This design was run with modified .lib files in place of the original ASAP7 PDK's. Gate delays, capacitances and power were changed (see the excerpt below), so these are not the results of the original ASAP7. The PDK's .lef, .gds and wire RC files are unchanged.

--- config.mk ---
export PLATFORM = asap7
export DESIGN_NAME = instr_loader
export DESIGN_NICKNAME = d
export VERILOG_FILES = /design/src/rtl/instr_loader.sv
export SDC_FILE = /design/constraint.sdc
export NUM_CORES = 1
export LEC_CHECK = 0
export BC_NLDM_LIB_FILES = /design/modified/asap7sc7p5t_AO_RVT_FF_nldm_211120.lib /design/modified/asap7sc7p5t_INVBUF_RVT_FF_nldm_220122.lib /design/modified/asap7sc7p5t_OA_RVT_FF_nldm_211120.lib /design/modified/asap7sc7p5t_SIMPLE_RVT_FF_nldm_211120.lib /design/modified/asap7sc7p5t_SEQ_RVT_FF_nldm_220123.lib
export BUFFER_PORTS_ARGS = -buffer_cell BUFx4_ASAP7_75t_R
export CORE_MARGIN = 1.2
export CORE_UTILIZATION = 35
export CORNER = BC
export DETAILED_ROUTE_END_ITERATION = 8
export PLACE_DENSITY = 0.55
export RECOVER_POWER = 50
export SLEW_MARGIN = 20
export SYNTH_ARGS = -nofsm -noshare
export SYNTH_HDL_FRONTEND = slang
export SYNTH_SLANG_ARGS = --single-unit
--- constraint.sdc ---
# times in ps, capacitances in fF
create_clock -name clk -period 1110 [get_ports clk]
set_input_delay 222 -clock clk [delete_from_list [all_inputs] [get_ports clk]]
set_output_delay 222 -clock clk [all_outputs]
set_load 0.5 [all_outputs]
--- src/rtl/instr_loader.sv ---
// -----------------------------------------------------------------------------
// instr_loader
//
// Streams a program image from a byte-wide receive channel into an
// instruction memory. Image format (all fields little-endian):
//   4 bytes : word count N
//   4*N bytes : instruction words, written to BASE_ADDR + 4*i
//   1 byte  : XOR of every preceding length and data byte (checksum builds only)
//
// Build option:
//   LOADER_CHECKSUM_EN - when defined, adds the CSUM state and the running XOR.
//                        A matching checksum byte ends at DONE, a mismatch at ERR.
//                        When undefined, the load ends at DONE after the last
//                        write (or straight after the length when N == 0).
//
// Parameters:
//   ADDR_W    - width of the instruction-memory byte address
//   DEPTH     - largest word count accepted; larger counts abort the load
//   BASE_ADDR - byte address of word 0 (word-aligned)
//
// Ports:
//   clk, rst       - clock (rising edge) and asynchronous active-high reset
//   start          - one-cycle pulse; starts a load from IDLE, DONE or ERR
//   rx_data        - incoming byte
//   rx_valid       - rx_data is valid this cycle
//   rx_ready       - loader can take a byte this cycle
//   we, addr, dout - instruction-memory write port (we is a single-cycle pulse)
//   busy           - load in progress
//   done / err     - last load finished cleanly / aborted
//   word_count     - words written by the current or last load
//   dbg_state      - current FSM state encoding, for observation only
//
// Handshake: a byte moves on every rising clk edge where rx_valid and
// rx_ready are both high; the sender holds rx_data stable while rx_valid is
// high and rx_ready is low, and rx_ready never depends on rx_valid.
// -----------------------------------------------------------------------------
module instr_loader #(
  parameter int                 ADDR_W    = 32,
  parameter int                 DEPTH     = 1024,
  parameter logic [ADDR_W-1:0]  BASE_ADDR = '0
) (
  input  logic              clk,
  input  logic              rst,
  input  logic              start,
  input  logic [7:0]        rx_data,
  input  logic              rx_valid,
  output logic              rx_ready,
  output logic              we,
  output logic [ADDR_W-1:0] addr,
  output logic [31:0]       dout,
  output logic              busy,
  output logic              done,
  output logic              err,
  output logic [31:0]       word_count,
  output logic [2:0]        dbg_state
);

  typedef enum logic [2:0] {
    S_IDLE  = 3'd0,
    S_LEN   = 3'd1,
    S_DATA  = 3'd2,
    S_WRITE = 3'd3,
    S_DONE  = 3'd4,
    S_ERR   = 3'd5
`ifdef LOADER_CHECKSUM_EN
    ,
    S_CSUM  = 3'd6
`endif
  } state_t;

  localparam logic [31:0] DEPTH_W = DEPTH;

  // Where a load goes once all words (possibly zero) have been written.
`ifdef LOADER_CHECKSUM_EN
  localparam state_t S_END = S_CSUM;
`else
  localparam state_t S_END = S_DONE;
`endif

  state_t            r_state;
  state_t            w_state_nxt;
  logic [1:0]        r_byte_idx;
  logic [31:0]       r_len;
  logic [31:0]       r_word;
  logic [31:0]       r_word_count;
  logic [ADDR_W-1:0] r_addr;
  logic [31:0]       r_dout;
`ifdef LOADER_CHECKSUM_EN
  logic [7:0]        r_csum;
`endif

  logic              w_rx_ready;
  logic              w_accept;
  logic              w_last_byte;
  logic              w_start_ok;
  logic [31:0]       w_len_full;
  logic [31:0]       w_word_full;
  logic [31:0]       w_wc_inc;
  logic [ADDR_W-1:0] w_addr_off;

  // ---------------------------------------------------------------------------
  // Handshake and byte assembly helpers
  // ---------------------------------------------------------------------------
  always_comb begin
    w_rx_ready = 1'b0;
    case (r_state)
      S_LEN, S_DATA: w_rx_ready = 1'b1;
`ifdef LOADER_CHECKSUM_EN
      S_CSUM:        w_rx_ready = 1'b1;
`endif
      default:       w_rx_ready = 1'b0;
    endcase
  end

  assign w_accept    = rx_valid & w_rx_ready;
  assign w_last_byte = (r_byte_idx == 2'd3);
  assign w_start_ok  = start & ((r_state == S_IDLE) | (r_state == S_DONE) |
                                (r_state == S_ERR));

  // The fourth byte is not yet in its register when the decision is made,
  // so both the length and the word are completed from rx_data directly.
  assign w_len_full  = {rx_data, r_len[23:0]};
  assign w_word_full = {rx_data, r_word[23:0]};
  assign w_wc_inc    = r_word_count + 32'd1;
  // 4*word_count in address width; overflow wraps modulo 2^ADDR_W.
  assign w_addr_off  = ADDR_W'(r_word_count) << 2;

  // ---------------------------------------------------------------------------
  // FSM: state register
  // ---------------------------------------------------------------------------
  always_ff @(posedge clk or posedge rst) begin
    if (rst) begin
      r_state <= S_IDLE;
    end else begin
      r_state <= w_state_nxt;
    end
  end

  // ---------------------------------------------------------------------------
  // FSM: next-state logic
  // ---------------------------------------------------------------------------
  always_comb begin
    w_state_nxt = r_state;
    case (r_state)
      S_IDLE, S_DONE, S_ERR: begin
        if (start) w_state_nxt = S_LEN;
      end
      S_LEN: begin
        if (w_accept && w_last_byte) begin
          if (w_len_full > DEPTH_W)      w_state_nxt = S_ERR;
          else if (w_len_full == 32'd0)  w_state_nxt = S_END;
          else                           w_state_nxt = S_DATA;
        end
      end
      S_DATA: begin
        if (w_accept && w_last_byte) w_state_nxt = S_WRITE;
      end
      S_WRITE: begin
        // word_count is bumped on this same edge, so compare the bumped value.
        if (w_wc_inc < r_len) w_state_nxt = S_DATA;
        else                  w_state_nxt = S_END;
      end
`ifdef LOADER_CHECKSUM_EN
      S_CSUM: begin
        if (w_accept) begin
          if (rx_data == r_csum) w_state_nxt = S_DONE;
          else                   w_state_nxt = S_ERR;
        end
      end
`endif
      default: w_state_nxt = S_IDLE;
    endcase
  end

  // ---------------------------------------------------------------------------
  // Datapath
  // ---------------------------------------------------------------------------
  always_ff @(posedge clk or posedge rst) begin
    if (rst) begin
      r_byte_idx   <= 2'd0;
      r_len        <= 32'd0;
      r_word       <= 32'd0;
      r_word_count <= 32'd0;
      r_addr       <= BASE_ADDR;
      r_dout       <= 32'd0;
`ifdef LOADER_CHECKSUM_EN
      r_csum       <= 8'd0;
`endif
    end else begin
      if (w_start_ok) begin
        r_byte_idx   <= 2'd0;
        r_len        <= 32'd0;
        r_word_count <= 32'd0;
`ifdef LOADER_CHECKSUM_EN
        r_csum       <= 8'd0;
`endif
      end

      if (w_accept) begin
        // Index wraps 3 -> 0, so DATA always begins at byte 0 after LEN.
        r_byte_idx <= r_byte_idx + 2'd1;
        if (r_state == S_LEN) begin
          r_len[{r_byte_idx, 3'b000} +: 8] <= rx_data;
`ifdef LOADER_CHECKSUM_EN
          r_csum <= r_csum ^ rx_data;
`endif
        end
        if (r_state == S_DATA) begin
          r_word[{r_byte_idx, 3'b000} +: 8] <= rx_data;
`ifdef LOADER_CHECKSUM_EN
          r_csum <= r_csum ^ rx_data;
`endif
          // Present the write port for the WRITE cycle; it then holds.
          if (w_last_byte) begin
            r_addr <= BASE_ADDR + w_addr_off;
            r_dout <= w_word_full;
          end
        end
      end

      if (r_state == S_WRITE) begin
        r_word_count <= w_wc_inc;
      end
    end
  end

  // ---------------------------------------------------------------------------
  // Outputs: all decoded from registers so reset takes effect immediately.
  // ---------------------------------------------------------------------------
  assign rx_ready   = w_rx_ready;
  assign we         = (r_state == S_WRITE);
  assign addr       = r_addr;
  assign dout       = r_dout;
  assign busy       = w_rx_ready | (r_state == S_WRITE);
  assign done       = (r_state == S_DONE);
  assign err        = (r_state == S_ERR);
  assign word_count = r_word_count;
  assign dbg_state  = r_state;

endmodule
--- asap7_excerpts/config.mk ---
# From asap7/config.mk (excerpt)
# A value set with ?= is a default, which the design's own settings replace.
export DONT_USE_CELLS          = *x1p*_ASAP7* *xp*_ASAP7*
export DONT_USE_CELLS          += SDF* ICG*
export IO_PLACER_H             ?= M4
export IO_PLACER_V             ?= M5
export PLACE_DENSITY ?= 0.60
export MIN_ROUTING_LAYER       ?= M2
export MIN_CLK_ROUTING_LAYER   ?= M4
export MAX_ROUTING_LAYER       ?= M7
--- asap7_excerpts/tech.lef ---
# From asap7/lef/asap7_tech_1x_201209.lef (excerpt)
LAYER M1
  TYPE ROUTING ;
  DIRECTION VERTICAL ;
  PITCH 0.036 ;
  WIDTH 0.018 ;
END M1
LAYER M2
  TYPE ROUTING ;
  DIRECTION HORIZONTAL ;
  WIDTH 0.018 ;
  PITCH 0.045 0.036 ;
END M2
LAYER M3
  TYPE ROUTING ;
  DIRECTION VERTICAL ;
  PITCH 0.036 ;
  WIDTH 0.018 ;
END M3
LAYER M4
  TYPE ROUTING ;
  DIRECTION HORIZONTAL ;
  PITCH 0.048 ;
  WIDTH 0.024 ;
END M4
LAYER M5
  TYPE ROUTING ;
  DIRECTION VERTICAL ;
  PITCH 0.048 ;
  WIDTH 0.024 ;
END M5
LAYER M6
  TYPE ROUTING ;
  DIRECTION HORIZONTAL ;
  PITCH 0.064 ;
  WIDTH 0.032 ;
END M6
LAYER M7
  TYPE ROUTING ;
  DIRECTION VERTICAL ;
  PITCH 0.064 ;
  WIDTH 0.032 ;
  TYPE ROUTING ;
  DIRECTION VERTICAL ;
END M7
# From asap7/lef/asap7sc7p5t_28_R_1x_220121a.lef (excerpt)
SITE asap7sc7p5t
  CLASS CORE ;
  SIZE 0.054 BY 0.270 ;
END asap7sc7p5t
--- asap7_excerpts/setRC.tcl ---
# From asap7/setRC.tcl (excerpt)
# kohm/um and fF/um, for estimates until the routed wires are extracted.
set_layer_rc -layer M2 -resistance 4.62311E-02 -capacitance 1.84542E-01
set_layer_rc -layer M3 -resistance 3.63251E-02 -capacitance 1.53955E-01
set_layer_rc -layer M4 -resistance 2.03083E-02 -capacitance 1.89434E-01
set_layer_rc -layer M5 -resistance 1.93005E-02 -capacitance 1.71593E-01
set_layer_rc -layer M6 -resistance 1.18619E-02 -capacitance 1.76146E-01
set_layer_rc -layer M7 -resistance 1.25311E-02 -capacitance 1.47030E-01
set_wire_rc -signal -resistance 3.23151E-02 -capacitance 1.73323E-01
set_wire_rc -clock -resistance 5.13971E-02 -capacitance 1.44549E-01
--- asap7_excerpts/modified/cells.lib ---
/* modified .lib: these are not the original PDK's values */
/* An excerpt, not the whole library; the values are the modified ones that the flow read. Cells:
   for some kinds of gate, the type with the most total area after synthesis of run 1. It also
   covers part of the worst setup path after synthesis of run 1. Delay tables are given for some
   arcs of that path, cut to the rows and columns near its slews and loads. Of an arc's conditions,
   only those that set its delay on the path are kept. Further tables are examples, with their first
   few index points only. Units and nominal conditions, the same in each file, are given once.
   Everything else is left out. */
/* /design/modified/asap7sc7p5t_AO_RVT_FF_nldm_211120.lib (modified) */
library (asap7sc7p5t_AO_RVT_FF_nldm_211120) {
  delay_model : table_lookup;
  capacitive_load_unit (1,ff);
  leakage_power_unit : "1pW";
  time_unit : "1ps";
  voltage_unit : "1V";
  input_threshold_pct_fall : 50;
  input_threshold_pct_rise : 50;
  nom_voltage : 0.77;
  output_threshold_pct_fall : 50;
  output_threshold_pct_rise : 50;
  slew_lower_threshold_pct_fall : 10;
  slew_lower_threshold_pct_rise : 10;
  slew_upper_threshold_pct_fall : 90;
  slew_upper_threshold_pct_rise : 90;
  lu_table_template (delay_template_7x7_x1) {
    variable_1 : input_net_transition;
    variable_2 : total_output_net_capacitance;
  }
  power_lut_template (power_template_7x7_x1) {
    variable_1 : input_transition_time;
    variable_2 : total_output_net_capacitance;
  }
  cell (AO21x1_ASAP7_75t_R) {
    area : 0.08748;
    leakage_power () {
      value : 99.2383;
    }
    pin (Y) {
      direction : output;
      function : "(A1 * A2) + (B)";
      internal_power () {
        related_pin : "B";
        when : "(!A1 * !A2)";
        rise_power (power_template_7x7_x1) {
          index_1 ("5, 10, 20");
          index_2 ("0.72, 1.44, 2.88");
          values ( \
            "0.0784747, 0.0821665, 0.0853681", \
            "0.0747067, 0.0777445, 0.0810583", \
            "0.0725004, 0.0752541, 0.0787538" \
          );
        }
      }
    }
    pin (A1) {
      direction : input;
      capacitance : 0.558007;
    }
    pin (A2) {
      direction : input;
      capacitance : 0.570756;
    }
    pin (B) {
      direction : input;
      capacitance : 0.571017;
    }
  }
  cell (AO221x1_ASAP7_75t_R) {
    area : 0.1458;
    pin (Y) {
      direction : output;
      function : "(A1 * A2) + (B1 * B2) + (C)";
      timing () {
        related_pin : "B1";
        timing_sense : positive_unate;
        timing_type : combinational;
        when : "(A1 * !A2 * B2 * !C)";
        cell_rise (delay_template_7x7_x1) {
          index_1 ("5, 10, 20");
          index_2 ("0.72, 1.44");
          values ( \
            "26.2561, 30.2943", \
            "28.3515, 32.3767", \
            "32.7024, 36.7156" \
          );
        }
      }
    }
    pin (A1) {
      direction : input;
      capacitance : 0.471958;
    }
    pin (A2) {
      direction : input;
      capacitance : 0.441191;
    }
    pin (B1) {
      direction : input;
      capacitance : 0.513392;
    }
    pin (B2) {
      direction : input;
      capacitance : 0.483827;
    }
    pin (C) {
      direction : input;
      capacitance : 0.480971;
    }
  }
}
/* /design/modified/asap7sc7p5t_INVBUF_RVT_FF_nldm_220122.lib (modified) */
library (asap7sc7p5t_INVBUF_RVT_FF_nldm_211120) {
  lu_table_template (delay_template_7x7_x1) {
    variable_1 : input_net_transition;
    variable_2 : total_output_net_capacitance;
  }
  cell (BUFx2_ASAP7_75t_R) {
    area : 0.0729;
    leakage_power () {
      value : 106.984;
    }
    pin (Y) {
      direction : output;
      function : "A";
    }
    pin (A) {
      direction : input;
      capacitance : 0.432782;
    }
  }
  cell (BUFx6f_ASAP7_75t_R) {
    area : 0.1458;
    pin (Y) {
      direction : output;
      function : "A";
      timing () {
        related_pin : "A";
        timing_sense : positive_unate;
        timing_type : combinational;
        cell_rise (delay_template_7x7_x1) {
          index_1 ("20, 40");
          index_2 ("5.76, 11.52");
          values ( \
            "18.0201, 21.1202", \
            "21.7525, 24.9302" \
          );
        }
      }
    }
    pin (A) {
      direction : input;
      capacitance : 0.99987;
    }
  }
  cell (INVx1_ASAP7_75t_R) {
    area : 0.04374;
    leakage_power () {
      value : 42.4011;
    }
    pin (Y) {
      direction : output;
      function : "!A";
      timing () {
        related_pin : "A";
        timing_sense : negative_unate;
        timing_type : combinational;
        cell_rise (delay_template_7x7_x1) {
          index_1 ("5, 10");
          index_2 ("0.72, 1.44, 2.88");
          values ( \
            "6.02323, 8.31348, 12.7982", \
            "7.73729, 10.2637, 14.7282" \
          );
        }
      }
    }
    pin (A) {
      direction : input;
      capacitance : 0.519624;
    }
  }
}
/* /design/modified/asap7sc7p5t_OA_RVT_FF_nldm_211120.lib (modified) */
library (asap7sc7p5t_OA_RVT_FF_nldm_211120) {
  lu_table_template (delay_template_7x7_x1) {
    variable_1 : input_net_transition;
    variable_2 : total_output_net_capacitance;
  }
  power_lut_template (power_template_7x7_x1) {
    variable_1 : input_transition_time;
    variable_2 : total_output_net_capacitance;
  }
  cell (OA21x2_ASAP7_75t_R) {
    area : 0.10206;
    leakage_power () {
      value : 207.188;
    }
    pin (Y) {
      direction : output;
      function : "(A1 * B) + (A2 * B)";
      timing () {
        related_pin : "A1";
        timing_sense : positive_unate;
        timing_type : combinational;
        cell_rise (delay_template_7x7_x1) {
          index_1 ("5, 10");
          index_2 ("1.44, 2.88");
          values ( \
            "22.8811, 26.5833", \
            "25.0192, 28.7222" \
          );
        }
      }
      internal_power () {
        related_pin : "B";
        when : "(!A1 * A2)";
        rise_power (power_template_7x7_x1) {
          index_1 ("5, 10, 20");
          index_2 ("1.44, 2.88, 5.76");
          values ( \
            "0.123816, 0.129546, 0.135931", \
            "0.120452, 0.125801, 0.132526", \
            "0.117739, 0.121568, 0.123926" \
          );
        }
      }
    }
    pin (A1) {
      direction : input;
      capacitance : 0.476135;
    }
    pin (A2) {
      direction : input;
      capacitance : 0.499337;
    }
    pin (B) {
      direction : input;
      capacitance : 0.489967;
    }
  }
}
/* /design/modified/asap7sc7p5t_SIMPLE_RVT_FF_nldm_211120.lib (modified) */
library (asap7sc7p5t_SIMPLE_RVT_FF_nldm_250407) {
  lu_table_template (delay_template_7x7) {
    variable_1 : input_net_transition;
    variable_2 : total_output_net_capacitance;
  }
  cell (AND3x1_ASAP7_75t_R) {
    area : 0.08748;
    cell_leakage_power : 81.2477;
    leakage_power () {
      value : 81.2477;
    }
    pin (Y) {
      direction : output;
      function : "(A * B * C)";
    }
    pin (A) {
      direction : input;
      capacitance : 0.620656;
    }
    pin (B) {
      direction : input;
      capacitance : 0.581825;
    }
    pin (C) {
      direction : input;
      capacitance : 0.613146;
    }
  }
  cell (AND4x1_ASAP7_75t_R) {
    area : 0.10206;
    pin (Y) {
      direction : output;
      function : "(A * B * C * D)";
      timing () {
        related_pin : "C";
        timing_sense : positive_unate;
        timing_type : combinational;
        cell_rise (delay_template_7x7) {
          index_1 ("20, 40");
          index_2 ("0.72, 1.44");
          values ( \
            "44.9595, 50.4906", \
            "49.1808, 54.8893" \
          );
        }
      }
    }
    pin (A) {
      direction : input;
      capacitance : 0.62471;
    }
    pin (B) {
      direction : input;
      capacitance : 0.583166;
    }
    pin (C) {
      direction : input;
      capacitance : 0.581505;
    }
    pin (D) {
      direction : input;
      capacitance : 0.598553;
    }
  }
  cell (MAJx2_ASAP7_75t_R) {
    area : 0.13122;
    cell_leakage_power : 135.031;
    leakage_power () {
      value : 135.031;
    }
    pin (Y) {
      direction : output;
      function : "(A * B) + (A * C) + (B * C)";
      timing () {
        related_pin : "A";
        timing_sense : positive_unate;
        timing_type : combinational;
        cell_rise (delay_template_7x7) {
          index_1 ("5, 10, 20");
          index_2 ("1.44, 2.88, 5.76");
          values ( \
            "19.9275, 23.0106, 28.2848", \
            "21.6594, 24.7377, 29.9991", \
            "25.0854, 28.1546, 33.4037" \
          );
        }
      }
    }
    pin (A) {
      direction : input;
      capacitance : 0.462062;
    }
    pin (B) {
      direction : input;
      capacitance : 0.87549;
    }
    pin (C) {
      direction : input;
      capacitance : 0.753942;
    }
  }
  cell (NAND2x1_ASAP7_75t_R) {
    area : 0.08748;
    cell_leakage_power : 155.539;
    leakage_power () {
      value : 155.539;
    }
    pin (Y) {
      direction : output;
      function : "(!A) + (!B)";
    }
    pin (A) {
      direction : input;
      capacitance : 0.863184;
    }
    pin (B) {
      direction : input;
      capacitance : 0.86444;
    }
  }
  cell (NAND3x1_ASAP7_75t_R) {
    area : 0.16038;
    pin (Y) {
      direction : output;
      function : "(!A) + (!B) + (!C)";
      timing () {
        related_pin : "B";
        timing_sense : negative_unate;
        timing_type : combinational;
        cell_rise (delay_template_7x7) {
          index_1 ("20, 40, 80");
          index_2 ("0.72, 1.44");
          values ( \
            "25.3572, 29.4924", \
            "33.7168, 39.0272", \
            "46.2642, 53.0694" \
          );
        }
      }
    }
    pin (A) {
      direction : input;
      capacitance : 1.13654;
    }
    pin (B) {
      direction : input;
      capacitance : 1.10557;
    }
    pin (C) {
      direction : input;
      capacitance : 1.06673;
    }
  }
  cell (NOR2x1_ASAP7_75t_R) {
    area : 0.08748;
    cell_leakage_power : 47.2491;
    leakage_power () {
      value : 47.2491;
    }
    pin (Y) {
      direction : output;
      function : "(!A * !B)";
    }
    pin (A) {
      direction : input;
      capacitance : 1.10033;
    }
    pin (B) {
      direction : input;
      capacitance : 1.11523;
    }
  }
  cell (NOR3x1_ASAP7_75t_R) {
    area : 0.16038;
    pin (Y) {
      direction : output;
      function : "(!A * !B * !C)";
      timing () {
        related_pin : "C";
        timing_sense : negative_unate;
        timing_type : combinational;
        cell_rise (delay_template_7x7) {
          index_1 ("20, 40");
          index_2 ("1.44, 2.88");
          values ( \
            "22.8329, 29.6093", \
            "26.5703, 34.0966" \
          );
        }
      }
    }
    pin (A) {
      direction : input;
      capacitance : 1.44958;
    }
    pin (B) {
      direction : input;
      capacitance : 1.41045;
    }
    pin (C) {
      direction : input;
      capacitance : 1.37077;
    }
  }
  cell (OR3x1_ASAP7_75t_R) {
    area : 0.08748;
    cell_leakage_power : 113.578;
    leakage_power () {
      value : 113.578;
    }
    pin (Y) {
      direction : output;
      function : "(A) + (B) + (C)";
    }
    pin (A) {
      direction : input;
      capacitance : 0.549104;
    }
    pin (B) {
      direction : input;
      capacitance : 0.515077;
    }
    pin (C) {
      direction : input;
      capacitance : 0.542865;
    }
  }
  cell (OR4x1_ASAP7_75t_R) {
    area : 0.10206;
    pin (Y) {
      direction : output;
      function : "(A) + (B) + (C) + (D)";
      timing () {
        related_pin : "C";
        timing_sense : positive_unate;
        timing_type : combinational;
        cell_fall (delay_template_7x7) {
          index_1 ("20, 40");
          index_2 ("1.44, 2.88");
          values ( \
            "35.1174, 40.5339", \
            "38.6635, 44.1478" \
          );
        }
      }
    }
    pin (A) {
      direction : input;
      capacitance : 0.551821;
    }
    pin (B) {
      direction : input;
      capacitance : 0.515462;
    }
    pin (C) {
      direction : input;
      capacitance : 0.514361;
    }
    pin (D) {
      direction : input;
      capacitance : 0.529572;
    }
  }
  cell (TIEHIx1_ASAP7_75t_R) {
    area : 0.04374;
    cell_leakage_power : 1.35781;
    leakage_power () {
      value : 1.35781;
    }
    pin (H) {
      direction : output;
      function : "1";
    }
  }
  cell (XNOR2x2_ASAP7_75t_R) {
    area : 0.16038;
    cell_leakage_power : 277.857;
    leakage_power () {
      value : 277.857;
    }
    pin (Y) {
      direction : output;
      function : "(A * B) + (!A * !B)";
      timing () {
        related_pin : "A";
        timing_sense : non_unate;
        timing_type : combinational;
        cell_rise (delay_template_7x7) {
          index_1 ("5, 10");
          index_2 ("1.44, 2.88, 5.76");
          values ( \
            "31.9324, 35.4242, 41.6932", \
            "33.7117, 37.2118, 43.4745" \
          );
        }
      }
    }
    pin (A) {
      direction : input;
      capacitance : 0.790035;
    }
    pin (B) {
      direction : input;
      capacitance : 0.740468;
    }
  }
}
/* /design/modified/asap7sc7p5t_SEQ_RVT_FF_nldm_220123.lib (modified) */
library (asap7sc7p5t_SEQ_RVT_FF_nldm_220123) {
  lu_table_template (delay_template_7x7) {
    variable_1 : input_net_transition;
    variable_2 : total_output_net_capacitance;
  }
  power_lut_template (passive_power_template_7x1) {
    variable_1 : input_transition_time;
  }
  cell (DFFASRHQNx1_ASAP7_75t_R) {
    area : 0.37908;
    leakage_power () {
      value : 221.178;
    }
    pin (QN) {
      direction : output;
      function : "IQN";
      timing () {
        related_pin : "CLK";
        timing_sense : non_unate;
        timing_type : rising_edge;
        cell_fall (delay_template_7x7) {
          index_1 ("5, 10, 20");
          index_2 ("2.88, 5.76");
          values ( \
            "46.7566, 56.3899", \
            "48.2945, 57.9249", \
            "51.0991, 60.73" \
          );
        }
      }
    }
    pin (CLK) {
      direction : input;
      capacitance : 0.52831;
      internal_power () {
        when : "(!D * !RESETN * !SETN * !QN)";
        rise_power (passive_power_template_7x1) {
          index_1 ("5, 10");
          values ( \
            "0.351225, 0.346143" \
          );
        }
      }
    }
    pin (D) {
      direction : input;
      capacitance : 0.6546;
    }
    pin (RESETN) {
      direction : input;
      capacitance : 0.843054;
    }
    pin (SETN) {
      direction : input;
      capacitance : 1.22268;
    }
    ff (IQN,IQNN) {
      clear : "!SETN";
      clocked_on : "CLK";
      next_state : "!D";
      preset : "!RESETN";
    }
  }
}
(results with the modified .lib)
-- Word level (Yosys, flattened, before mapping)
Cells that the tools add are included.
- add/subtract/negate cells: 3
- magnitude comparators: 2
- equality and inequality tests: 9
- shifts and indexed selects: 2
- muxes and demuxes: 17
- bitwise logic cells: 5
- reductions and logical operators: 10
- operator list (operator ; number):
    $mux W32 ; 5
    $bwmux W32 ; 2
    $add A32 B1 Y32 const B ; 1
    $gt A32 B11 Y1 const B ; 1
    $logic_not A32 Y1 ; 1
    $lt A32 B32 Y1 ; 1
    $shift A8 B7 Y32 const A ; 1
    $shiftx A8 B7 Y32 ; 1
    $mux W3 ; 6
    $pmux W3 S4 ; 1
    $neg A5 Y7 ; 1
    $eq A3 B2 Y1 const B ; 2
    $eq A3 B3 Y1 const B ; 2
    $ne A2 B2 Y1 const B ; 3
    $reduce_and A3 Y1 ; 2
    $mux W2 ; 2
    $reduce_bool A2 Y1 ; 2
    $eq A3 B1 Y1 const B ; 1
    $logic_not A3 Y1 ; 1
    $or A1 B1 Y1 ; 3
    $reduce_or A3 Y1 ; 1
    $add A2 B1 Y2 const B ; 1
    $and A1 B1 Y1 ; 2
    $eq A2 B2 Y1 const B ; 1
    other kinds (4) ; 4
- bits in registers: 163
- input port bits: 12
- output and inout port bits: 104

-- Depth between registers and ports, before layout
Gate-level depths: netlist of run 1.
- depth in word-level cells: 8
- depth in mapped cells: 13
- gate-level depth less buffers: 10

-- Least setup slack after synthesis of run 1
No wires, ideal clock.
- kind: register to register
- start: register r_word_count[13], in the netlist word_count[13]
- end: register r_state[2], in the netlist dbg_state[2]
- library setup time: 15.1 ps
- arrival: 446.4 ps
- path slack: 648.4 ps
- stages on the path, launching flop included: 12
- path buffers: 1
- period minus slack after synthesis: 461.6 ps
- cells stage by stage: DFFASRHQNx1 OR4x1 OR5x1 NOR3x1 BUFx6f NAND2x1 NAND3x1 AND5x1 AND4x1 AND4x1 AO221x1 AO21x1
- cells in the longest elaborated chain, start to end: 4
- RTL lines (element ; line ; RTL):
    from (decl) ; 85 ; logic [31:0] r_word_count;
    from (signal assigned) ; 222 ; r_word_count <= w_wc_inc;
    $add A32 B1 Y32 ; 124 ; assign w_wc_inc = r_word_count + 32'd1;
    $lt A32 B32 Y1 ; 160 ; if (w_wc_inc < r_len) w_state_nxt = S_DATA;
    $mux W3 ; 160 ;
    $pmux W3 S4 ; 144 ; case (r_state)
    to (signal assigned) ; 135 ; r_state <= w_state_nxt;
    to (decl) ; 80 ; state_t r_state;
Every way passes these cells.
A chain may end at the register's enable or synchronous reset.

-- Final worst setup path of run 1
- start: register r_word_count[1], in the netlist word_count[1]
- end: register r_state[2], in the netlist dbg_state[2]
The elaborated chain is that of the path after synthesis.

-- Use of the excerpt's cells after synthesis of run 1
- cells by type (cell type ; number ; total area (um2)):
    DFFASRHQNx1 ; 155 ; 58.757
    OA21x2 ; 79 ; 8.063
    AO21x1 ; 87 ; 7.611
    INVx1 ; 143 ; 6.255
    BUFx2 ; 64 ; 4.666
    NAND2x1 ; 50 ; 4.374
    XNOR2x2 ; 26 ; 4.170
    AND3x1 ; 41 ; 3.587
    OR3x1 ; 28 ; 2.449
    OR4x1 ; 14 ; 1.429
    AND4x1 ; 13 ; 1.327
    NOR2x1 ; 13 ; 1.137
    NOR3x1 ; 4 ; 0.642
    BUFx6f ; 4 ; 0.583
    MAJx2 ; 4 ; 0.525
    NAND3x1 ; 2 ; 0.321
    AO221x1 ; 2 ; 0.292
    TIEHIx1 ; 1 ; 0.044
    other types (22) ; 172 ; 20.033
    total ; 902 ; 126.263

-- Worst setup path after synthesis of run 1, arc by arc
No wires, ideal clock.
- kind: register to register
- launch clock arrival: 0.0 ps
- arc by arc (cell type ; arc ; transitions ; input transition (ps) ; load (fF) ; arc delay (ps)):
    DFFASRHQNx1 ; CLK->QN ; rise->fall ; 0.0 ; 3.19 ; 46.3
    OR4x1 ; C->Y ; fall->fall ; 28.3 ; 2.09 ; 39.1
    OR5x1 ; D->Y ; fall->fall ; 19.7 ; 3.47 ; 50.1
    NOR3x1 ; C->Y ; fall->rise ; 29.4 ; 1.57 ; 25.2
    BUFx6f ; A->Y ; rise->rise ; 29.6 ; 6.59 ; 20.3
    NAND2x1 ; B->Y ; rise->fall ; 11.2 ; 3.45 ; 22.9
    NAND3x1 ; B->Y ; fall->rise ; 35.2 ; 0.49 ; 30.1
    AND5x1 ; C->Y ; rise->rise ; 31.2 ; 0.58 ; 60.9
    AND4x1 ; C->Y ; rise->rise ; 22.7 ; 1.04 ; 48.0
    AND4x1 ; D->Y ; rise->rise ; 24.0 ; 0.51 ; 43.5
    AO221x1 ; B1->Y ; rise->rise ; 17.9 ; 1.39 ; 35.5
    AO21x1 ; A2->Y ; rise->rise ; 21.2 ; 0.65 ; 24.6
- arrival: 446.4 ps
- data required time: 1094.9 ps
- path slack: 648.4 ps

(results with the modified .lib)
==> results of run 1 <==
[per-layer routing]
| layer | GRT usage [%] | share of wire, % | vias to the layer above |
|---|---|---|---|
| M1 | - | - | 3340 |
| M2 | 20.0 | 43 | 5414 |
| M3 | 15.9 | 49 | 462 |
| M4 | 2.30 | 6.9 | 81 |
| M5 | 1.67 | 1.8 | 0 |
| M6 | 0 | 0 | 0 |
| M7 | 0 | 0 | - |
[power by group]
group	internal [mW]	total [mW]	switching, mW
Sequential	0.190	0.214	0.0240
Clock	0.0906	0.181	0.0905
Combinational	0.0542	0.135	0.0805
[final cells by class]
cell class / count / area (um^2) / area share (%)
flip-flops and latches: 155 / 58.8 / 39.3
multi-input cells: 531 / 55.8 / 37.3
repair buffers: 119 / 12.0 / 8.05
tie cells: 157 / 6.87 / 4.59
inverters: 143 / 6.25 / 4.18
well taps: 138 / 4.02 / 2.69
clock buffers: 19 / 3.60 / 2.41
clock inverters: 13 / 2.36 / 1.58
[metrics by stage]
stage               setup WS, ps  instance area (um^2)  instances  util [%]
finish                       540                   150       1275      42.5
CTS                          546                   150       1275      42.5
global placement             556                   144       1243      40.8
floorplan                    528                   133       1057         -
detailed placement           551                   144       1243      40.8
global route                 522                   150       1275      42.5
[final timing paths]
kind                       cells past startpoint           end  slack [ps]
max in group asynchronous                      3     r_word[2]         549
max reg2reg                                   10  dbg_state[2]         540
min reg2reg                                    1      dout[16]          44
max                                           10  dbg_state[2]         540
min                                            1      dout[16]          44
min in group asynchronous                      2       addr[4]         274
[synth_stat cells, types with 2 or more instances]
| cell type | count |
|---|---|
| AND2x2 | 22 |
| AND3x1 | 41 |
| AND4x1 | 13 |
| AND5x1 | 3 |
| AO21x1 | 87 |
| AO221x1 | 2 |
| AO22x1 | 35 |
| AO31x2 | 2 |
| AO32x1 | 20 |
| AOI21x1 | 30 |
| AOI22x1 | 3 |
| BUFx2 | 64 |
| BUFx3 | 2 |
| BUFx6f | 4 |
| DFFASRHQNx1 | 155 |
| INVx1 | 143 |
| MAJx2 | 4 |
| NAND2x1 | 50 |
| NAND3x1 | 2 |
| NOR2x1 | 13 |
| NOR3x1 | 4 |
| OA211x2 | 6 |
| OA21x2 | 79 |
| OA22x2 | 2 |
| OAI21x1 | 14 |
| OR2x2 | 17 |
| OR3x1 | 28 |
| OR4x1 | 14 |
| OR5x1 | 7 |
| XNOR2x2 | 26 |
[cell families (layout without fill, tap and decap cells)]
| group | Yosys count | after routing | synth area share (%) |
|---|---|---|---|
| AO/OA/AOI/OAI | 286 | 286 | 24.5 |
| flip-flops | 155 | 155 | 46.5 |
| XOR/XNOR | 27 | 27 | 3.43 |
| other | 2 | 157 | 0.0693 |
| adder cells (fa/ha/maj) | 4 | 4 | 0.416 |
| buffers and inverters | 214 | 294 | 9.34 |
| AND/OR/NAND/NOR | 214 | 214 | 15.7 |
[critical path, delay by kind of cell (launching register included)]
family	cells	cell delay, ps
AOI/OAI and AO/OA	2	64
DFF	1	61
and+or+nand+nor	8	425
[state kept, by name (all words and copies together), names as in the netlist]
name,flops
word_count,32
r_len,32
r_byte_idx,2
dbg_state,3
dout,32
addr,30
r_word,24
==> impl_metrics.json, run 1 <==
{
  "outcome": "complete, but fails checks",
  "violations": "max-capacitance violations, max-slew violations",
  "synth_async_sr_flop_share_pct": 100,
  "drv_slew": 158,
  "min-delay-start": "dout[16]",
  "grt_pass1_vias": 8177,
  "worstMarginPinSlew_ps": 501,
  "routedWlPerCell_um": 2.40,
  "crit_slowest_cell": "OR4x1",
  "startpoint_type": "flip-flop",
  "dpl.hpwl_mm": 2.04,
  "critPathLaunch": "word_count[1]",
  "yosysSeqAreaShare_pct": 46.5,
  "whs_ps": 43.6,
  "rsz0062_at_grt": "false",
  "cts_setup_buffers": 0,
  "cap_violations": 2,
  "setup_tns_ps": 0,
  "insertion_delay_ps": 63,
  "vias_per_cell": 7.29,
  "grt_max_degree": 99,
  "fin_nets": 1136,
  "dr.pass1.iters": 4,
  "dr_wl_m3_mm": 1.49,
  "avgSynthCellArea_um2": 0.140,
  "hold_viol_final": 0,
  "ys_ff_latch": 155,
  "worstReg2RegStart": "word_count[1]",
  "postRouteAntennaNets": 0,
  "clk_path_buf_depth": 2,
  "critPathRequiredTime_ps": 1158,
  "crit_top_cell": "AND4x1",
  "htreeDepth": 4,
  "io_buffers": 113,
  "die-area_um2": 458,
  "die_h_um": 21.4,
  "total_power_mw": 0.530,
  "drt-initial-drc-count": 224,
  "yosysUniqueCellTypes": 40,
  "setup_viol_count_final": 0,
  "skew_ps": 4.86,
  "yosysTopAreaCellShare_pct": 46.5,
  "period_share_pct": 51.3,
  "drive_above_1_share_pct": 28.0,
  "leakagePower_nw": 117,
  "layout_common_cells": "DFFASRHQNx1 (155), TIEHIx1 (155), INVx1 (143), BUFx4 (114), AO21x1 (87)",
  "fill_cells": 1869,
  "crit_path_max_incr_delay_ps": 66,
  "io-pin-count": 116,
  "drt_wl_total_mm": 3.06,
  "synth-main-ff-cell": "DFFASRHQNx1",
  "numCtsBuffers": 17,
  "wl_m2_mm": 1.31,
  "irDropWorstVdd_uv": 1320,
  "core.rowCount": 69,
  "syn-instance-count": 902,
  "n_antenna_cell": 0,
  "initial_core_util_pct": 35.9,
  "worstPathCellList": "OR4x1, OR2x2, NOR3x1, NAND2x1, NAND3x1, AND5x1, AND4x1, AND4x1, AO221x1, AO21x1",
  "critPathKind": "reg -> reg",
  "gp_congestion": 0.556,
  "overflow": 0,
  "cts_resized": 0,
  "yosysTopAreaCell": "DFFASRHQNx1",
  "grt_use_total_pct": 8.16,
  "synthTopCellsByArea": "DFFASRHQNx1 (47%), OA21x2 (6.4%), AO21x1 (6.0%), INVx1 (5.0%), BUFx2 (3.7%)",
  "max_slew_margin_pct": -56.6,
  "yosys_warnings": 1,
  "synthToLayoutAreaGrowth_pct": 18.5,
  "hold_class": "reg -> reg",
  "cts_tree": "built",
  "crit_fanout": 13,
  "cts.sinks": 155,
  "cts_root_buf": "BUFx4",
  "vias": 9297,
  "powerDensity_nw_per_um2": 3540,
  "grt_pass1_wl_mm": 4.67,
  "drc": 0,
  "wl_m4_um": 212,
  "clkTransAtPathRegs_ps": 15,
  "cp-end-kind": "flip-flop",
  "die_x_um": 21.4,
  "core_region_area_um2": 352,
  "fin_crit_ps": 570,
  "arrival_ps": 618,
  "synthesis.area_um2": 126,
  "hold_buffers": 0,
  "fmax_mhz": 1760
}
No activity file was read; power rests on OpenSTA's default activity.
==> run 2: changes to the inputs <==
--- a/config.mk
+++ b/config.mk
@@ -11,7 +11,7 @@
 export CORE_UTILIZATION = 35
 export CORNER = BC
 export DETAILED_ROUTE_END_ITERATION = 8
-export PLACE_DENSITY = 0.55
+export PLACE_DENSITY = 0.57
 export RECOVER_POWER = 50
 export SLEW_MARGIN = 20
 export SYNTH_ARGS = -nofsm -noshare
==> constraint.sdc (replaced) <==
# times in ps, capacitances in fF
create_clock -name clk -period 490 [get_ports clk]
set_input_delay 98 -clock clk [delete_from_list [all_inputs] [get_ports clk]]
set_output_delay 98 -clock clk [all_outputs]
set_load 0.5 [all_outputs]
(results with the modified .lib)
==> run 2 against run 1 <==
  * The flow still finishes with violations (max-capacitance violations, max-slew violations)
  * First-iteration DRC count decreased by 19%
  * Clock power increased by 120%
  * Critical path depth increased by 1
  * Power increased by 130%
  * Final cell count increased by 2.3%
  * Count of clock-buffer cells in the layout increased by 1
  * Clock skew increased by 0.12 ps
  * Fmax increased by 19%
  * Register-to-register slack got worse by 530 ps
  * Sequential share of layout area decreased by 0.57 points
  * Critical endpoint unchanged
  * Largest cell class unchanged
  * Highest routed layer unchanged
==> impl_metrics.json, run 2 (synthesized netlist as in run 1, its figures left out) <==
{
  "outcome": "complete, but fails checks",
  "violations": "max-capacitance violations, max-slew violations",
  "vias": 9354,
  "max_slew_margin_pct": -17.0,
  "worstReg2RegStart": "word_count[14]",
  "io_buffers": 113,
  "rsz0062_at_grt": "false",
  "timing.final.ws_setup_ps": 12.9,
  "irDropWorstVdd_uv": 2620,
  "critPathLaunch": "word_count[14]",
  "numCtsBuffers": 17,
  "skew_ps": 4.98,
  "period_share_pct": 97.4,
  "overflow": 0,
  "grt_pass1_vias": 8293,
  "startpoint_type": "flip-flop",
  "drc": 0,
  "die-area_um2": 458,
  "arrival_ps": 524,
  "clkTransAtPathRegs_ps": 15,
  "insertion_delay_ps": 63,
  "cap_violations": 1,
  "fill_cells": 1869,
  "powerDensity_nw_per_um2": 7860,
  "cp-end-kind": "flip-flop",
  "synthToLayoutAreaGrowth_pct": 20.3,
  "htreeDepth": 4,
  "fin_crit_ps": 477,
  "drt-initial-drc-count": 181,
  "setup_viol_count_final": 0,
  "gp_congestion": 0.552,
  "critPathKind": "reg -> reg",
  "cts_tree": "built",
  "die_x_um": 21.4,
  "place_area_um2": 146,
  "crit_fanout": 6,
  "hold_buffers": 0,
  "whs_ps": 44.1,
  "vias_per_cell": 7.17,
  "setup_tns_ps": 0,
  "grt_pass1_wl_mm": 4.61,
  "n_antenna_cell": 0,
  "final_area_um2": 152,
  "clk_path_buf_depth": 2,
  "critPathRequiredTime_ps": 537,
  "dpl.hpwl_mm": 2.10,
  "core_region_area_um2": 352,
  "io-pin-count": 116,
  "leakagePower_nw": 122,
  "dr.pass1.iters": 4,
  "cts.sinks": 155,
  "die_h_um": 21.4,
  "min-delay-start": "dout[14]",
  "core.rowCount": 69,
  "drv_slew": 97,
  "worstMarginPinSlew_ps": 375,
  "grt_use_total_pct": 8.03,
  "hold_viol_final": 0,
  "drive_above_1_share_pct": 30.0,
  "routedWlPerCell_um": 2.33,
  "dpl_worst_slack_ps": 4.52,
  "layout_common_cells": "DFFASRHQNx1 (155), TIEHIx1 (155), INVx1 (143), BUFx4 (114), AO21x1 (86)",
  "initial_core_util_pct": 35.9,
  "postRouteAntennaNets": 0,
  "fin_nets": 1165,
  "hold_class": "reg -> reg",
  "cts_root_buf": "BUFx4",
  "fmax_mhz": 2100,
  "drt_wl_total_mm": 3.04,
  "grt_max_degree": 97
}
run 2: area by class of cell:
class                   instances  area (um^2)  area share [%]
tie cells                     157         6.87            4.52
repair buffers                148         14.6            9.63
flip-flops and latches        155         58.8            38.7
multi-input cells             531         55.9            36.8
inverters                     143         6.25            4.12
clock inverters                12         1.69            1.11
well taps                     138         4.02            2.65
clock buffers                  20         3.72            2.45
run 2: final timing paths:
kind	to	slack, ps	cells past startpoint
hold reg to reg	dout[14]	44	1
min in group asynchronous	addr[4]	98	3
hold / removal	dout[14]	44	1
setup reg to reg	dbg_state[2]	13	11
max in group asynchronous	r_word[5]	278	3
setup / recovery	dbg_state[2]	13	11
run 2: power by group:
part,switching [mW],total (mW),internal (mW)
registers,0.0540,0.484,0.430
clock network,0.193,0.399,0.206
logic,0.184,0.311,0.127
run 2: stage by stage:
step / std cells / power (mW) / util (%)
2_1_floorplan: 1057 / 0.742 / -
3_3_place_gp: 1269 / 0.800 / 41.5
3_5_place_dp: 1269 / 0.801 / 41.5
4_1_cts: 1301 / 1.20 / 43.1
5_1_grt: 1304 / 1.24 / 43.1
6_report: 1304 / 1.19 / 43.1
run 2: critical path: stages (launching register included):
cell         delay, ps
DFFASRHQNx1         42
OR4x1               39
OR5x2               58
NOR3x2              30
BUFx3               24
AO22x1              27
OA211x2             29
AND4x1              47
AND4x1              51
AND4x1              44
AO221x1             39
AO21x1              26
run 2: routing by layer:
metal | up-vias | global-route usage (%) | wire length [um]
M1 | 3397 | - | -
M2 | 5379 | 19.3 | 1260
M3 | 488 | 15.6 | 1460
M4 | 90 | 2.60 | 253
M5 | 0 | 1.87 | 72
M6 | 0 | 0 | 0
M7 | - | 0 | 0
run 2: repair_timing:
item / in CTS / in global routing
gates resized for setup: 1 / 2
endpoints found under the setup margin: 1 / 1
setup buffers: 0 / 3
endpoints found under the hold margin: 0 / 0
pin swaps: 0 / 2
==> run 3: changes to the inputs <==
--- a/config.mk
+++ b/config.mk
@@ -6,7 +6,7 @@
 export NUM_CORES = 1
 export LEC_CHECK = 0
 export BC_NLDM_LIB_FILES = /design/modified/asap7sc7p5t_AO_RVT_FF_nldm_211120.lib /design/modified/asap7sc7p5t_INVBUF_RVT_FF_nldm_220122.lib /design/modified/asap7sc7p5t_OA_RVT_FF_nldm_211120.lib /design/modified/asap7sc7p5t_SIMPLE_RVT_FF_nldm_211120.lib /design/modified/asap7sc7p5t_SEQ_RVT_FF_nldm_220123.lib
-export BUFFER_PORTS_ARGS = -buffer_cell BUFx4_ASAP7_75t_R
+export BUFFER_PORTS_ARGS = -buffer_cell BUFx2_ASAP7_75t_R
 export CORE_MARGIN = 1.2
 export CORE_UTILIZATION = 35
 export CORNER = BC
(results with the modified .lib)
==> run 3 against run 2 <==
  * The flow still finishes with violations (max-capacitance violations, max-slew violations)
  * Routed wire length about the same
  * Clock skew down 0.56 ps
  * Fmax up 0.28%
  * Combinational power down 3%
  * Critical path depth down 1
  * Sequential power about the same
  * Final cell count down 0.31%
  * Sequential share of layout area up 1.0 points
  * Final area down 2.6%
  * Sequential cell count unchanged
  * Core utilization down 1.1 points
  * Largest power group unchanged
==> impl_metrics.json, run 3 (synthesized netlist as in run 1, its figures left out) <==
{
  "outcome": "complete, but fails checks",
  "violations": "max-capacitance violations, max-slew violations",
  "hold_viol_final": 0,
  "worstReg2RegStart": "word_count[14]",
  "insertion_delay_ps": 63,
  "dr_wl_m3_mm": 1.42,
  "period_share_pct": 97.1,
  "min-delay-start": "dout[12]",
  "final_area_um2": 148,
  "r2r_end": "dbg_state[2]",
  "total_power_mw": 1.18,
  "dr.pass1.iters": 4,
  "worstMarginPinSlew_ps": 523,
  "internal_power_mw": 0.743,
  "irDropWorstVdd_uv": 2680,
  "drive_above_1_share_pct": 29.8,
  "fin_nets": 1163,
  "cp-end-kind": "flip-flop",
  "postRouteAntennaNets": 0,
  "grt_pass1_wl_mm": 4.64,
  "n_antenna_cell": 0,
  "setup_viol_count_final": 0,
  "hold_class": "reg -> reg",
  "fill_cells": 1809,
  "drt_wl_total_mm": 3.04,
  "post-place-cells": 1268,
  "fin_crit_ps": 476,
  "powerDensity_nw_per_um2": 7940,
  "max_slew_margin_pct": -63.4,
  "core_region_area_um2": 352,
  "drv_slew": 63,
  "hold_buffers": 0,
  "min_path_cells": 1,
  "p_seq_share_pct": 41.1,
  "drc": 0,
  "die_x_um": 21.4,
  "stdcell_count": 1300,
  "critPathKind": "reg -> reg",
  "overflow": 0,
  "startpoint_type": "flip-flop",
  "vias": 9208,
  "core.rowCount": 69,
  "place_area_um2": 143,
  "worstPathCellList": "OR4x1, OR5x2, NOR3x2, AO21x2, AO21x1, AND5x1, AND4x1, AND4x1, AO221x1, AO21x1",
  "crit_buf_inv": 0,
  "clkTransAtPathRegs_ps": 15,
  "dpl_worst_slack_ps": -0.480,
  "drt-initial-drc-count": 159,
  "crit_slowest_cell": "AND5x1",
  "numCtsBuffers": 17,
  "rsz0062_at_grt": "false",
  "wl_m4_um": 253,
  "ff2ff_path_depth": 10,
  "fmax_mhz": 2100,
  "skew_ps": 4.42,
  "timing.final.ws_setup_ps": 14.2,
  "hold_end": "dout[12]",
  "die_h_um": 21.4,
  "clk_path_buf_depth": 2,
  "vias_per_cell": 7.08,
  "crit_fanout": 7,
  "routedWlPerCell_um": 2.34,
  "cts_root_buf": "BUFx4",
  "gp_congestion": 0.539,
  "crit_family": "simple AND/OR/NAND/NOR gates",
  "io_buffers": 113,
  "power_frac_comb_pct": 25.6,
  "grt_max_degree": 63,
  "layout_common_cells": "DFFASRHQNx1 (155), TIEHIx1 (155), INVx1 (143), BUFx2 (115), AO21x1 (86)",
  "htreeDepth": 4,
  "r2r_setup_slack_ps": 14,
  "die-area_um2": 458,
  "cts_tree": "built",
  "dpl.hpwl_mm": 2.11,
  "grt_pass1_vias": 8473,
  "grt_use_total_pct": 8.07,
  "final_util_pct": 42.0,
  "io-pin-count": 116,
  "initial_core_util_pct": 35.9,
  "synthToLayoutAreaGrowth_pct": 17.2,
  "crit_path_max_incr_delay_ps": 59,
  "cts.sinks": 155,
  "critPathRequiredTime_ps": 538,
  "switching_share_pct": 36.8,
  "topRoutingLayerUsed": "M5",
  "leakagePower_nw": 114,
  "wl_m2_mm": 1.28,
  "cap_violations": 1,
  "arrival_ps": 524,
  "pwr-share-clk_pct": 33.2,
  "switchingPower_mw": 0.433
}
-- run 3: power by group through the flow --
stage          combinational (mW)  clock (mW)  sequential [mW]
2_1_floorplan               0.264           0            0.478
3_3_place_gp                0.300           0            0.492
3_5_place_dp                0.301           0            0.492
4_1_cts                     0.302       0.397            0.483
5_1_grt                     0.321       0.411            0.488
6_report                    0.301       0.391            0.484
-- run 3: worst max-delay path by stage --
stage	cells past startpoint	startpoint	slack [ps]	to
global placement	10	word_count[14]	6	dbg_state[2]
detailed placement	10	word_count[14]	-0.5	dbg_state[2]
floorplan	11	word_count[13]	28	dbg_state[2]
finish	10	word_count[14]	14	dbg_state[2]
CTS	10	word_count[13]	4	dbg_state[2]
global route	10	word_count[13]	0.3	dbg_state[2]
-- run 3: metal layers --
layer / track usage, % / vias up
M1: - / 3391
M2: 19.5 / 5267
M3: 15.3 / 462
M4: 2.48 / 88
M5: 2.26 / 0
M6: 0 / 0
M7: 0 / -
-- run 3: worst register-to-register path, delay by kind of cell, from the launching register on --
kind	cells	stage delay, ps
AOI/OAI and AO/OA	4	132
DFF	1	42
and+or+nand+nor	6	287
-- run 3: what timing repair did --
item                       CTS  global route
setup endpoints to repair    1             2
resized for setup            1             2
setup buffers                0             2
pin swaps                    0             3
hold endpoints to repair     0             0
-- run 3: cell type report --
| cell class | instances | area (um^2) | area share, % |
|---|---|---|---|
| timing repair buffer | 146 | 11.2 | 7.54 |
| clock buffer | 18 | 3.48 | 2.35 |
| tie | 157 | 6.87 | 4.64 |
| clock inverter | 12 | 1.52 | 1.02 |
| sequential | 155 | 58.8 | 39.7 |
| inverter | 143 | 6.25 | 4.23 |
| tap | 138 | 4.02 | 2.72 |
| multi-input combinational | 531 | 55.9 | 37.8 |
-- run 3: per-stage QoR --
step	setup TNS, ps	hold slack, ps
2_1_floorplan	0	42.2
3_3_place_gp	0	43.6
3_5_place_dp	-0.480	44.0
4_1_cts	0	44.3
5_1_grt	0	45.1
6_report	0	43.9
